--- src/rtl/bcd_to_bin_if.sv ---
// Request/response bundle for the BCD-to-binary converter: start/bcd in, busy/done/bin/err out.
interface bcd_to_bin_if #(
    parameter int DIGITS = 3,
    parameter int BIN_W  = 10
);
    logic                  start;
    logic [4*DIGITS-1:0]   bcd;
    logic                  busy;
    logic                  done;
    logic [BIN_W-1:0]      bin;
    logic                  err;

    modport master (output start, bcd, input busy, done, bin, err);
    modport slave  (input start, bcd, output busy, done, bin, err);
endinterface

--- src/rtl/bcd_to_bin.sv ---
// Iterative reverse double-dabble converter: packed BCD in, unsigned binary out after BIN_W shifts.
//
// state   | meaning
// --------+----------------------------------------------------------
// S_IDLE  | waiting for start; start is sampled here
// S_SHIFT | one shift-and-correct step per cycle, busy=1
// S_DONE  | done pulse with a fresh bin; a new start is accepted here
// S_FAIL  | done pulse with err=1 and bin=0 for an illegal digit
module bcd_to_bin #(
    parameter int DIGITS = 3,
    parameter int BIN_W  = 10
) (
    input  logic        clk,
    input  logic        rst_n,
    bcd_to_bin_if.slave bus
);
    localparam int BCD_W = 4 * DIGITS;
    localparam int CNT_W = $clog2(BIN_W + 1);

    localparam logic [1:0] S_IDLE  = 2'd0;
    localparam logic [1:0] S_SHIFT = 2'd1;
    localparam logic [1:0] S_DONE  = 2'd2;
    localparam logic [1:0] S_FAIL  = 2'd3;

    logic [1:0]       state;
    logic [BCD_W-1:0] d;
    logic [BCD_W-1:0] d_shift;
    logic [BCD_W-1:0] d_next;
    logic [BIN_W-1:0] b;
    logic [BIN_W-1:0] b_next;
    logic [CNT_W-1:0] cnt;
    logic [BIN_W-1:0] bin_q;
    logic             err_q;
    logic             bcd_legal;
    logic             accept;
    logic             last_shift;

    always_comb begin
        bcd_legal = 1'b1;
        for (int i = 0; i < DIGITS; i++) begin
            if (bus.bcd[4*i +: 4] > 4'd9) begin
                bcd_legal = 1'b0;
            end
        end
    end

    // Shift first, then pull each digit that landed at >= 8 back into decimal range.
    always_comb begin
        {d_shift, b_next} = {d, b} >> 1;
        d_next = d_shift;
        for (int i = 0; i < DIGITS; i++) begin
            if (d_shift[4*i +: 4] >= 4'd8) begin
                d_next[4*i +: 4] = d_shift[4*i +: 4] - 4'd3;
            end
        end
    end

    assign accept     = bus.start && ((state == S_IDLE) || (state == S_DONE));
    assign last_shift = (cnt == CNT_W'(BIN_W - 1));

    always_ff @(posedge clk or negedge rst_n) begin
        if (!rst_n) begin
            state <= S_IDLE;
            d     <= '0;
            b     <= '0;
            cnt   <= '0;
            bin_q <= '0;
            err_q <= 1'b0;
        end else begin
            case (state)
                S_IDLE, S_DONE: begin
                    if (accept) begin
                        d   <= bus.bcd;
                        b   <= '0;
                        cnt <= '0;
                        if (bcd_legal) begin
                            state <= S_SHIFT;
                        end else begin
                            state <= S_FAIL;
                            bin_q <= '0;
                            err_q <= 1'b1;
                        end
                    end else begin
                        state <= S_IDLE;
                    end
                end
                S_SHIFT: begin
                    d   <= d_next;
                    b   <= b_next;
                    cnt <= cnt + 1'b1;
                    // The result is captured from the final shift so it is valid in the done cycle.
                    if (last_shift) begin
                        state <= S_DONE;
                        bin_q <= b_next;
                        err_q <= 1'b0;
                    end
                end
                S_FAIL: begin
                    state <= S_IDLE;
                end
                default: begin
                    state <= S_IDLE;
                end
            endcase
        end
    end

    assign bus.busy = (state == S_SHIFT);
    assign bus.done = (state == S_DONE) || (state == S_FAIL);
    assign bus.bin  = bin_q;
    assign bus.err  = err_q;
endmodule

--- src/flat_wrapper.sv ---
// flat-port wrapper written by rule: the top's interface ports become plain ports
module bcd_to_bin_flat 
#(
    parameter int DIGITS = 3,
    parameter int BIN_W  = 10
)
  (clk, rst_n, bus_start, bus_bcd, bus_busy, bus_done, bus_bin, bus_err);
  bcd_to_bin_if #(.DIGITS(DIGITS), .BIN_W(BIN_W)) bus_i ();
  input  logic clk;
  input  logic rst_n;
  input wire logic [$bits(bus_i.start)-1:0] bus_start;
  input wire logic [$bits(bus_i.bcd)-1:0] bus_bcd;
  output wire logic [$bits(bus_i.busy)-1:0] bus_busy;
  output wire logic [$bits(bus_i.done)-1:0] bus_done;
  output wire logic [$bits(bus_i.bin)-1:0] bus_bin;
  output wire logic [$bits(bus_i.err)-1:0] bus_err;
  assign bus_i.start = bus_start;
  assign bus_i.bcd = bus_bcd;
  assign bus_busy = bus_i.busy;
  assign bus_done = bus_i.done;
  assign bus_bin = bus_i.bin;
  assign bus_err = bus_i.err;
  bcd_to_bin #(.DIGITS(DIGITS), .BIN_W(BIN_W)) u_core (.clk(clk), .rst_n(rst_n), .bus(bus_i));
endmodule
--- config.mk ---
export PLATFORM = ihp-sg13g2
export DESIGN_NAME = bcd_to_bin_flat
export DESIGN_NICKNAME = d
export VERILOG_FILES = /design/src/rtl/bcd_to_bin_if.sv /design/src/rtl/bcd_to_bin.sv /design/src/flat_wrapper.sv
export SDC_FILE = /design/constraint.sdc
export NUM_CORES = 1
export LEC_CHECK = 0
export BUFFER_PORTS_ARGS = -buffer_cell sg13g2_buf_2
export CAP_MARGIN = 25
export CORE_UTILIZATION = 40
export CTS_BUF_LIST = sg13g2_buf_4
export CTS_CLUSTER_DIAMETER = 40
export DETAILED_ROUTE_END_ITERATION = 8
export GPL_TIMING_DRIVEN = 0
export SYNTH_ARGS = -nofsm -noshare
export SYNTH_HDL_FRONTEND = slang
export SYNTH_SLANG_ARGS = --single-unit
export TNS_END_PERCENT = 20
--- constraint.sdc ---
create_clock -name clk -period 1.4 [get_ports clk]
set_input_delay 0.07 -clock clk [delete_from_list [all_inputs] [get_ports clk]]
set_output_delay 0.07 -clock clk [all_outputs]
set_load 0.005 [all_outputs]
==> summary.md, run 1 <==
| Metric | Value |
|---|---|
| Maximum clock path buffer count | 2 |
| CTS sink cnt | 38 |
| Pint | 2.71 mW |
| Tmin final | 1230 ps |
| CTS Buf Count | 9 |
| Gr ovfl total | 0 |
| CTS tree | built |
| Slew headroom | 90.4% |
| Syn Nets | 181 |
| Cell area after layout | 3650 um^2 |
| Hold Slack | 19.5 ps |
| Synth top area cells | dfrbpq_1 (59%), o21ai_1 (5.2%), a21o_1 (4.5%) |
| Grt Metal2 use | 13.5% |
| Switch share | 25.3% |
| Starting Density | 40.9% |
| Post-DR wirelength/cell | 24.6 um |
| Max-fanout violation count | 0 |
| Synth warn | 1 |
| Die area | 15,300 um^2 |
| Synth area leader | dfrbpq_1 |
| Sequential Power Share | 60.5% |
| Clock transition at path regs | 40 ps |
| Worst setup EP type | primary output |
| WL final | 5430 um |
| CTS root buf | buf_4 |
| #FFs+latches synth | 38 |
| DR vias | 1,329 |
| # port buffers | 27 |
| Comb pwr share | 26.3% |
| Clock latency on the worst-skew pair | 220 ps |
| DRC Markers | 0 |
| Core Box Area | 7680 um^2 |
| Dpl cell area | 3490 um^2 |
| DP HPWL | 4120 um |
| Number of global-route vias before repair | 1,398 |
| Worst hold path class | primary input to flip-flop |
| Syn_area_per_cell | 18.9 um^2 |
| Initial antenna violation count | 0 |
| Die Wd | 124 um |
| Metal4 Usage GRT | 0% |
| H-tree levels | 3 |
| Required @ worst endpoint | 1330 ps |
| R2R Setup Slk | 170 ps |
| Final setup fails | 0 |
| Clock skew | 2.38 ps |
| Count leader, synth | dfrbpq_1 |
| Sequential area share after synthesis | 59.3% |
| Ant. Diodes | 0 |
| Net Switching | 919 uW |
| First-pass GRT wire length | 8890 um |
| Area Growth Syn to Fin | 16.4% |
| Post-route ant nets | 0 |
| Share of cells above drive strength 1 | 22.6% |
| Most common library cells after synthesis | dfrbpq_1 (38), o21ai_1 (18), nand2_1 (14) |
| MaxCap Viol Count | 0 |
| Leak | 268 nW |
| R2R Path End | u_core.bus.bin[7] |
| Max Fclk | 811 MHz |
| Nets | 236 |
| Busiest grt layer | Metal2 |
| Power per Cell Area | 994 nW/um^2 |
| Cts hold-fix bufs | 0 |
| Clock power share | 13.2% |
| Crit path launch | u_core.state[1] |
| Max-slew violations | 0 |
| Pin count of the biggest net entering global routing | 9 |
| RSZ-0062 raised after global routing | false |
| Worst Tran Pin Value | 241 ps |
| I/O pin cnt | 28 |
| Vias/cell | 6.01 |
| Ys flop type | dfrbpq_1 |
| Setup crit start kind | flip-flop |
| Peak VDD IR | 8.52 mV |
| Worst r2r path cells | 7 |
| Critical path class | flip-flop to primary output |
| Crit path to | bus_busy |
| Post-synthesis cell type count | 28 |
| Tcrit/Tclk final | 88.1% |
| Critical Path AT | 1160 ps |
| Status | completed |
| Drt first-iter violations | 75 |
| Area share of the largest cell type after synthesis | 59.3% |
| Synthesized area | 3140 um^2 |
| Placer Congestion | 0.490 |
| Post-Syn Instances | 166 |
| RR Startpoint | u_core.state[0] |
| # fillers | 472 |
| Fin Setup TNS | 0 ps |
| Max FO, Critical Path | 8 |
| Final Hold Vio Count | 0 |
| Cell Rows | 23 |
| N_taps | 0 |
| GR Layer Usage Metal3 | 8.17% |
| Total GRT Usage | 5.24% |
| DRT Pass-1 Iters | 2 |
| Die extent in y | 124 um |
[registers in the layout, summed over array words and instances (netlist names)]
signal          cells
u_core.d           12
u_core.b            9
u_core.bus.err      1
u_core.state        2
u_core.bus.bin     10
u_core.cnt          4
[per-stage QoR]
| step | setup slack (ps) | cells | power [mW] | utilization, % |
|---|---|---|---|---|
| floorplan | 547 | 166 | 2.83 | - |
| global placement | 415 | 193 | 3.08 | 44.1 |
| detailed placement | 95.0 | 207 | 3.15 | 45.4 |
| CTS | 58.6 | 218 | 3.64 | 47.3 |
| global route | 17.4 | 221 | 3.85 | 47.6 |
| finish | 166 | 221 | 3.63 | 47.6 |
[layout make-up]
class | count | area, um^2 | share of cell area, %
Multi-Input combinational cell | 106 | 1090 | 29.8
Inverter | 14 | 78.0 | 2.14
Clock buffer | 9 | 131 | 3.58
Timing Repair Buffer | 44 | 372 | 10.2
Buffer | 8 | 111 | 3.03
Sequential cell | 38 | 1860 | 51.0
Clock inverter | 2 | 10.9 | 0.298
[layer usage]
layer / wire length (um) / up-vias
Metal5: 0 / -
Metal4: 18 / 0
Metal3: 2500 / 6
Metal2: 2910 / 622
Metal1: - / 701
[kinds of logic (layout without fill, tap and decap cells)]
| family | Yosys count | in the layout | synth area share (%) |
|---|---|---|---|
| compound gates | 49 | 49 | 16.4 |
| xor+xnor | 6 | 6 | 2.77 |
| buf+inv | 22 | 77 | 6.01 |
| flops | 38 | 38 | 59.3 |
| mux | 4 | 4 | 2.31 |
| simple gates | 47 | 47 | 13.2 |
[cells in the final DEF (no fill, tap or decap), types with 2 or more instances in the layout]
master and n:
a21o_1 11, a21oi_1 7, a22oi_1 11, and2_1 12, buf_1 16, buf_2 32
buf_4 11, buf_8 2, dfrbpq_1 38, inv_1 15, mux2_1 4, nand2_1 14
nand2b_1 6, nand3_1 3, nor2_1 4, nor2b_1 2, o21ai_1 18, xnor2_1 3
xor2_1 3
[worst max-delay path: stages (launching register included)]
cell and delay [ps]:
dfrbpq_1 180, nand2b_2 130, inv_2 70, buf_8 90
buf_2 120, buf_2 120, buf_2 130, buf_2 100
[power by group through the flow]
stage | Sequential (mW) | Combinational (mW) | Clock (mW)
6_report | 2.20 | 0.956 | 0.478
3_3_place_gp | 2.21 | 0.874 | 0
3_5_place_dp | 2.22 | 0.931 | 0
5_1_grt | 2.23 | 1.08 | 0.538
4_1_cts | 2.20 | 0.942 | 0.496
2_1_floorplan | 2.16 | 0.664 | 0
[timing repair]
action / 4_1_cts / 5_1_grt
gates resized for setup: 2 / 0
cloned: 0 / 0
setup buffers: 0 / 3
endpoints found under the setup margin: 1 / 1
[worst min-delay path by stage]
stage | to | from | depth (start not counted)
after global placement | u_core.d[11] | bus_bcd[11] | 3
after CTS | u_core.d[11] | bus_bcd[11] | 3
after floorplan | u_core.b[1] | rst_n | 0
after global routing | u_core.d[11] | bus_bcd[11] | 3
final | u_core.d[11] | bus_bcd[11] | 3
after detailed placement | u_core.d[11] | bus_bcd[11] | 3
Note: power is estimated with default switching activity, not from simulation.
==> inputs of run 2 (changes only) <==
- CORE_UTILIZATION: 40 -> 45
- CTS_CLUSTER_SIZE: unset -> 7
- PLACE_DENSITY: unset -> 0.67
==> run 2 against run 1 <==
Critical path depth stayed put. Critical endpoint unchanged. Clock skew is 4.1 ps higher. Sequential share of layout area stayed put. Utilization is 7.8 points higher. Setup slack worse by 11 ps. Cell area stayed put. Highest routed layer unchanged. Power is 0.34% higher. Largest cell class unchanged.
==> summary.md, run 2 (synthesis results as in run 1) <==
| Metric | Value |
|---|---|
| I/O pin cnt | 28 (unchanged) |
| Post-DR wirelength/cell | 24.1 um (-2.0%) |
| Vias/cell | 5.89 (-2.0%) |
| DR vias | 1,302 (-2.0%) |
| Area Growth Syn to Fin | 16.4% (unchanged) |
| Placer Congestion | 0.482 (-1.6%) |
| # port buffers | 27 (unchanged) |
| Starting Density | 47.6% (+6.7 points) |
| Worst setup EP type | primary output |
| R2R Path End | u_core.bus.bin[1] |
| DRT Pass-1 Iters | 4 (+2) |
| WL final | 5320 um (-2.0%) |
| Pin count of the biggest net entering global routing | 9 (unchanged) |
| Most common cell after layout, fill and taps aside | dfrbpq_1 |
| Net Switching | 931 uW (+1.3%) |
| Hold path cells | 3 (unchanged) |
| CTS tree | built |
| Maximum clock path buffer count | 2 (unchanged) |
| Register area | 1860 um^2 (unchanged) |
| CTS Buf Count | 9 (unchanged) |
| Worst hold path class | primary input to flip-flop |
| Number of global-route vias before repair | 1,408 (+0.72%) |
| Clock power share | 13.3% (about the same) |
| Tmin final | 1240 ps (+10.9 ps) |
| Nets | 236 (unchanged) |
| Worst r2r path cells | 7 (unchanged) |
| Fin Setup TNS | 0 ps (unchanged) |
| Peak VDD IR | 5.85 mV (-31%) |
| Die extent in y | 119 um (-4.1%) |
| Switch share | 25.6% (+0.25 points) |
| Max FO, Critical Path | 8 (unchanged) |
| Worst hold endpoint | u_core.d[11] |
| Max-fanout violation count | 0 (unchanged) |
| Setup crit start kind | flip-flop |
| Ant. Diodes | 0 (unchanged) |
| Status | completed |
| Tcrit/Tclk final | 88.9% (+0.78 points) |
| Drt first-iter violations | 46 (-39%) |
| Total power | 3.64 mW (+0.34%) |
| Die area | 14,000 um^2 (-8.0%) |
| First-pass GRT wire length | 8460 um (-4.9%) |
| Clock transition at path regs | 40 ps (about the same) |
| Core Box Area | 6590 um^2 (-14%) |
| Cell Rows | 21 (-8.7%) |
| Critical Path AT | 1170 ps (about the same) |
| Max Fclk | 804 MHz (-0.88%) |
| Pint | 2.71 mW (about the same) |
| Clock skew | 6.45 ps (+4.07 ps) |
| Post-route ant nets | 0 (unchanged) |
| DP HPWL | 4010 um (-2.7%) |
| Clock latency on the worst-skew pair | 220 ps (about the same) |
| Comb pwr share | 26.4% (about the same) |
| Metal2 Routed Length | 2790 um (-4.1%) |
| Initial antenna violation count | 0 (unchanged) |
| Final setup fails | 0 (unchanged) |
| Gr ovfl total | 0 (unchanged) |
| Sequential Power Share | 60.3% (-0.2 points) |
| R2R Setup Slk | 280 ps (+110 ps) |
| CTS root buf | buf_4 |
| Total GRT Usage | 5.58% (+0.34 points) |
| Required @ worst endpoint | 1330 ps (about the same) |
| Die Wd | 119 um (-4.1%) |
| Max reg flops | 12 (unchanged) |
| Largest register by flop count | u_core.d |
| CTS sink cnt | 38 (unchanged) |
| # fillers | 368 (-22%) |
| Worst Tran Pin Value | 247 ps (+5.59 ps) |
| RSZ-0062 raised after global routing | false |
| N_taps | 0 (unchanged) |
| Metal4 WL | 63 um (+250%) |
| RR Startpoint | u_core.state[1] |
| MaxCap Viol Count | 0 (unchanged) |
| Max-slew violations | 0 (unchanged) |
| Slew headroom | 90.2% (-0.22 points) |
| Share of cells above drive strength 1 | 22.6% (unchanged) |
| Leak | 202 nW (-25%) |
| Power per Cell Area | 997 nW/um^2 (+0.34%) |
| Multi-input gate area | 1090 um^2 (unchanged) |
| Final Hold Vio Count | 0 (unchanged) |
| DRC Markers | 0 (unchanged) |
| Critical path class | flip-flop to primary output |
| Critical hold path startpoint | bus_bcd[11] |
| H-tree levels | 3 (unchanged) |
| Commonest non-fill, non-tap cells in the layout | dfrbpq_1 (38), buf_2 (32), o21ai_1 (18) |
| Metal3 WL | 2470 um (-1.4%) |
| Cts hold-fix bufs | 0 (unchanged) |
==> run 2: cell counts in the layout (fill, tap and decap cells not counted) <==
Identical to the previous run, type by type.
==> run 2: layout make-up <==
| class | count | area share [%] |
|---|---|---|
| Sequential cell | 38 | 51.0 |
| Multi-Input combinational cell | 106 | 29.8 |
| Timing Repair Buffer | 44 | 10.2 |
| Clock buffer | 9 | 3.58 |
| Buffer | 8 | 3.03 |
| Inverter | 14 | 2.14 |
| Clock inverter | 2 | 0.298 |
==> run 2: layer usage <==
layer   global-route usage, %  up-vias  part of all wire (%)
Metal5                      0        -                     0
Metal4                      0        0                   1.2
Metal3                   9.12       20                    46
Metal2                   13.8      577                    52
Metal1                      -      705                     -
==> run 2: worst max-delay path by stage <==
stage / from / to / slack, ps / cells past startpoint
floorplan: u_core.state[1] / u_core.bus.bin[0] / 550 / 5
global placement: u_core.state[1] / u_core.cnt[0] / 430 / 5
detailed placement: u_core.state[1] / u_core.b[7] / 70 / 8
CTS: u_core.state[1] / bus_busy / 40 / 7
global route: u_core.state[1] / bus_busy / 70 / 7
finish: u_core.state[1] / bus_busy / 160 / 7
==> run 2: repair_timing <==
action,4_1_cts,5_1_grt
endpoints found under the hold margin,0,0
setup endpoints to repair,1,1
setup buffers,0,3
gates resized for setup,2,0
pin swaps,0,0
==> run 2: worst max-delay path, stage by stage (launching register included) <==
cell and delay, ps:
dfrbpq_1 180, nand2b_2 130, inv_2 80, buf_8 90, buf_2 120, buf_2 110, buf_2 130, buf_2 100
==> run 2: power groups by stage <==
stage	logic, mW	clock network [mW]	registers [mW]
CTS	0.943	0.495	2.19
detailed placement	0.928	0	2.21
finish	0.960	0.486	2.20
global placement	0.869	0	2.20
global route	1.08	0.543	2.23
floorplan	0.664	0	2.16
==> run 2: through the flow <==
step	hold WS (ps)	utilization (%)	cell area [um^2]	cells	setup slack [ps]
finish	35.1	55.4	3650	221	156
global route	25.9	55.4	3650	221	74.0
CTS	29.0	55.1	3630	218	44.9
detailed placement	265	52.9	3490	207	65.3
global placement	253	51.3	3380	193	426
floorplan	167	-	3140	166	547
==> inputs of run 3 (changes only) <==
- RECOVER_POWER: unset -> 100
==> run 3 against run 2 <==
Power decreased by 1.4%. Largest power group unchanged. First-iteration DRC count is the same. Sequential power is essentially flat. Critical endpoint unchanged.
==> summary.md, run 3 (synthesis results as in run 1) <==
| Metric | Value |
|---|---|
| Max-fanout violation count | 0 (unchanged) |
| Crit path to | bus_busy |
| Maximum clock path buffer count | 2 (unchanged) |
| Pin count of the biggest net entering global routing | 9 (unchanged) |
| Worst Tran Pin Value | 311 ps (+64.8 ps) |
| CP bufs+invs | 6 (unchanged) |
| Clock skew | 6.37 ps (-0.0732 ps) |
| # port buffers | 27 (unchanged) |
| Max reg flops | 12 (unchanged) |
| Power per Cell Area | 998 nW/um^2 (+0.11%) |
| Critical hold path startpoint | bus_bcd[11] |
| Starting Density | 47.6% (unchanged) |
| Critical Path AT | 1180 ps (about the same) |
| CP Cell Sequence | nand2b_2, inv_2, buf_1, buf_2, buf_2, buf_2, buf_1 |
| WL final | 5290 um (-0.58%) |
| Die area | 14,000 um^2 (unchanged) |
| First-pass GRT wire length | 8460 um (unchanged) |
| CTS sink cnt | 38 (unchanged) |
| Cts hold-fix bufs | 0 (unchanged) |
| Critical path class | flip-flop to primary output |
| Clock transition at path regs | 40 ps (about the same) |
| Initial antenna violation count | 0 (unchanged) |
| Worst hold path class | primary input to flip-flop |
| Slowest CP cell | dfrbpq_1 |
| R2R Setup Slk | 160 ps (-120 ps) |
| CTS tree | built |
| Status | completed |
| Slew headroom | 87.6% (-2.6 points) |
| R2R Path End | u_core.bus.bin[1] |
| MaxCap Viol Count | 0 (unchanged) |
| Placer Congestion | 0.482 (unchanged) |
| I/O pin cnt | 28 (unchanged) |
| Total GRT Usage | 5.58% (unchanged) |
| Top cell by count, worst path | buf_2 |
| Largest register by flop count | u_core.d |
| Worst setup EP type | primary output |
| Share of cells above drive strength 1 | 14.0% (-8.6 points) |
| Number of global-route vias before repair | 1,408 (unchanged) |
| H-tree levels | 3 (unchanged) |
| Crit path launch | u_core.state[1] |
| Drt first-iter violations | 46 (unchanged) |
| Setup crit start kind | flip-flop |
| Cell area after layout | 3600 um^2 (-1.5%) |
| Post-route ant nets | 0 (unchanged) |
| DRC Markers | 0 (unchanged) |
| Max-slew violations | 0 (unchanged) |
| Area Growth Syn to Fin | 14.6% |
| Required @ worst endpoint | 1330 ps (about the same) |
| Dpl cell area | 3490 um^2 (unchanged) |
| CP Depth | 7 (unchanged) |
| Final setup fails | 0 (unchanged) |
| Vias/cell | 5.95 (+0.92%) |
| Fin Setup TNS | 0 ps (unchanged) |
| Tmin final | 1250 ps (+9.32 ps) |
| Cell Rows | 21 (unchanged) |
| CTS Buf Count | 9 (unchanged) |
| Final Hold Vio Count | 0 (unchanged) |
| Clock latency on the worst-skew pair | 220 ps (about the same) |
| Gr ovfl total | 0 (unchanged) |
| DP HPWL | 4010 um (unchanged) |
| Commonest non-fill, non-tap cells in the layout | dfrbpq_1 (38), buf_1 (33), o21ai_1 (18) |
| Max FO, Critical Path | 8 (unchanged) |
| Ant. Diodes | 0 (unchanged) |
| Max Fclk | 798 MHz (-0.74%) |
| Top Family by Delay on Critical Path | buffers and inverters |
| Leak | 201 nW (-0.23%) |
| Worst r2r path cells | 7 (unchanged) |
| Die extent in y | 119 um (unchanged) |
| Most common cell after layout, fill and taps aside | dfrbpq_1 |
| Core Box Area | 6590 um^2 (unchanged) |
| Peak VDD IR | 4.68 mV (-20%) |
| Tcrit/Tclk final | 89.6% (+0.67 points) |
| Max stage delay on crit path | 180 ps (about the same) |
| N_taps | 0 (unchanged) |
| RSZ-0062 raised after global routing | false |
| Die Wd | 119 um (unchanged) |
| DRT Pass-1 Iters | 4 (unchanged) |
| Post-DR wirelength/cell | 23.9 um (-0.58%) |
| RR Startpoint | u_core.state[1] |
| Nets | 236 (unchanged) |
| # fillers | 383 (+4.1%) |
| CTS root buf | buf_4 |
| DR vias | 1,314 (+0.92%) |
## run 3: changes by cell type in the layout (fill, tap and decap cells not counted)
cell,change
buf_8,-1
nor3_2,-1
nor2_2,-1
buf_2,-16
nor3_1,+1
nor2_1,+1
buf_1,+17
## run 3: where the power goes
group | switching (mW) | internal, mW
sequential | 0.187 | 2.01
clock | 0.245 | 0.240
combinational | 0.490 | 0.419
## run 3: worst register-to-register path, delay by kind of cell, from the launching register on
family                 cells  stage delay, ps
AO/OA/AOI/OAI              1              60
flip-flops                 1             180
AND/OR/NAND/NOR            3             510
buffers and inverters      3             370
## run 3: area by class of cell
type	count	area, um^2	share of cell area (%)
multi-input combinational	106	1080	30.0
inverter	14	78.0	2.17
clock buffer	9	131	3.63
clock inverter	2	10.9	0.303
buffer	8	90.7	2.52
timing repair buffer	44	347	9.64
sequential	38	1860	51.8
## run 3: layer usage
metal / GRT usage, % / up-vias / wire, um
Metal5: 0 / - / 0
Metal1: - / 703 / -
Metal3: 9.12 / 13 / 2440
Metal4: 0 / 0 / 35
Metal2: 13.8 / 598 / 2810
## run 3: worst min-delay path by stage
stage	end	slack [ps]	depth (start not counted)
detailed placement	u_core.d[11]	260	3
floorplan	u_core.b[1]	170	0
finish	u_core.d[11]	40	3
global route	u_core.d[11]	30	3
CTS	u_core.d[11]	30	3
global placement	u_core.d[11]	250	3
## run 3: stage by stage
| stage | setup slack (ps) | total power, mW | hold slack [ps] | std cells | util, % |
|---|---|---|---|---|---|
| 2_1_floorplan | 547 | 2.83 | 167 | 166 | - |
| 3_3_place_gp | 426 | 3.07 | 253 | 193 | 51.3 |
| 3_5_place_dp | 65.3 | 3.14 | 265 | 207 | 52.9 |
| 4_1_cts | 44.9 | 3.63 | 29.0 | 218 | 55.1 |
| 5_1_grt | 44.7 | 3.80 | 26.0 | 221 | 54.6 |
| 6_report | 146 | 3.59 | 35.2 | 221 | 54.6 |
## run 3: what timing repair did
action                                  in CTS  in global routing
setup buffers                                0                  3
gates cloned                                 0                  0
resized for setup                            2                  0
endpoints found under the setup margin       1                  1
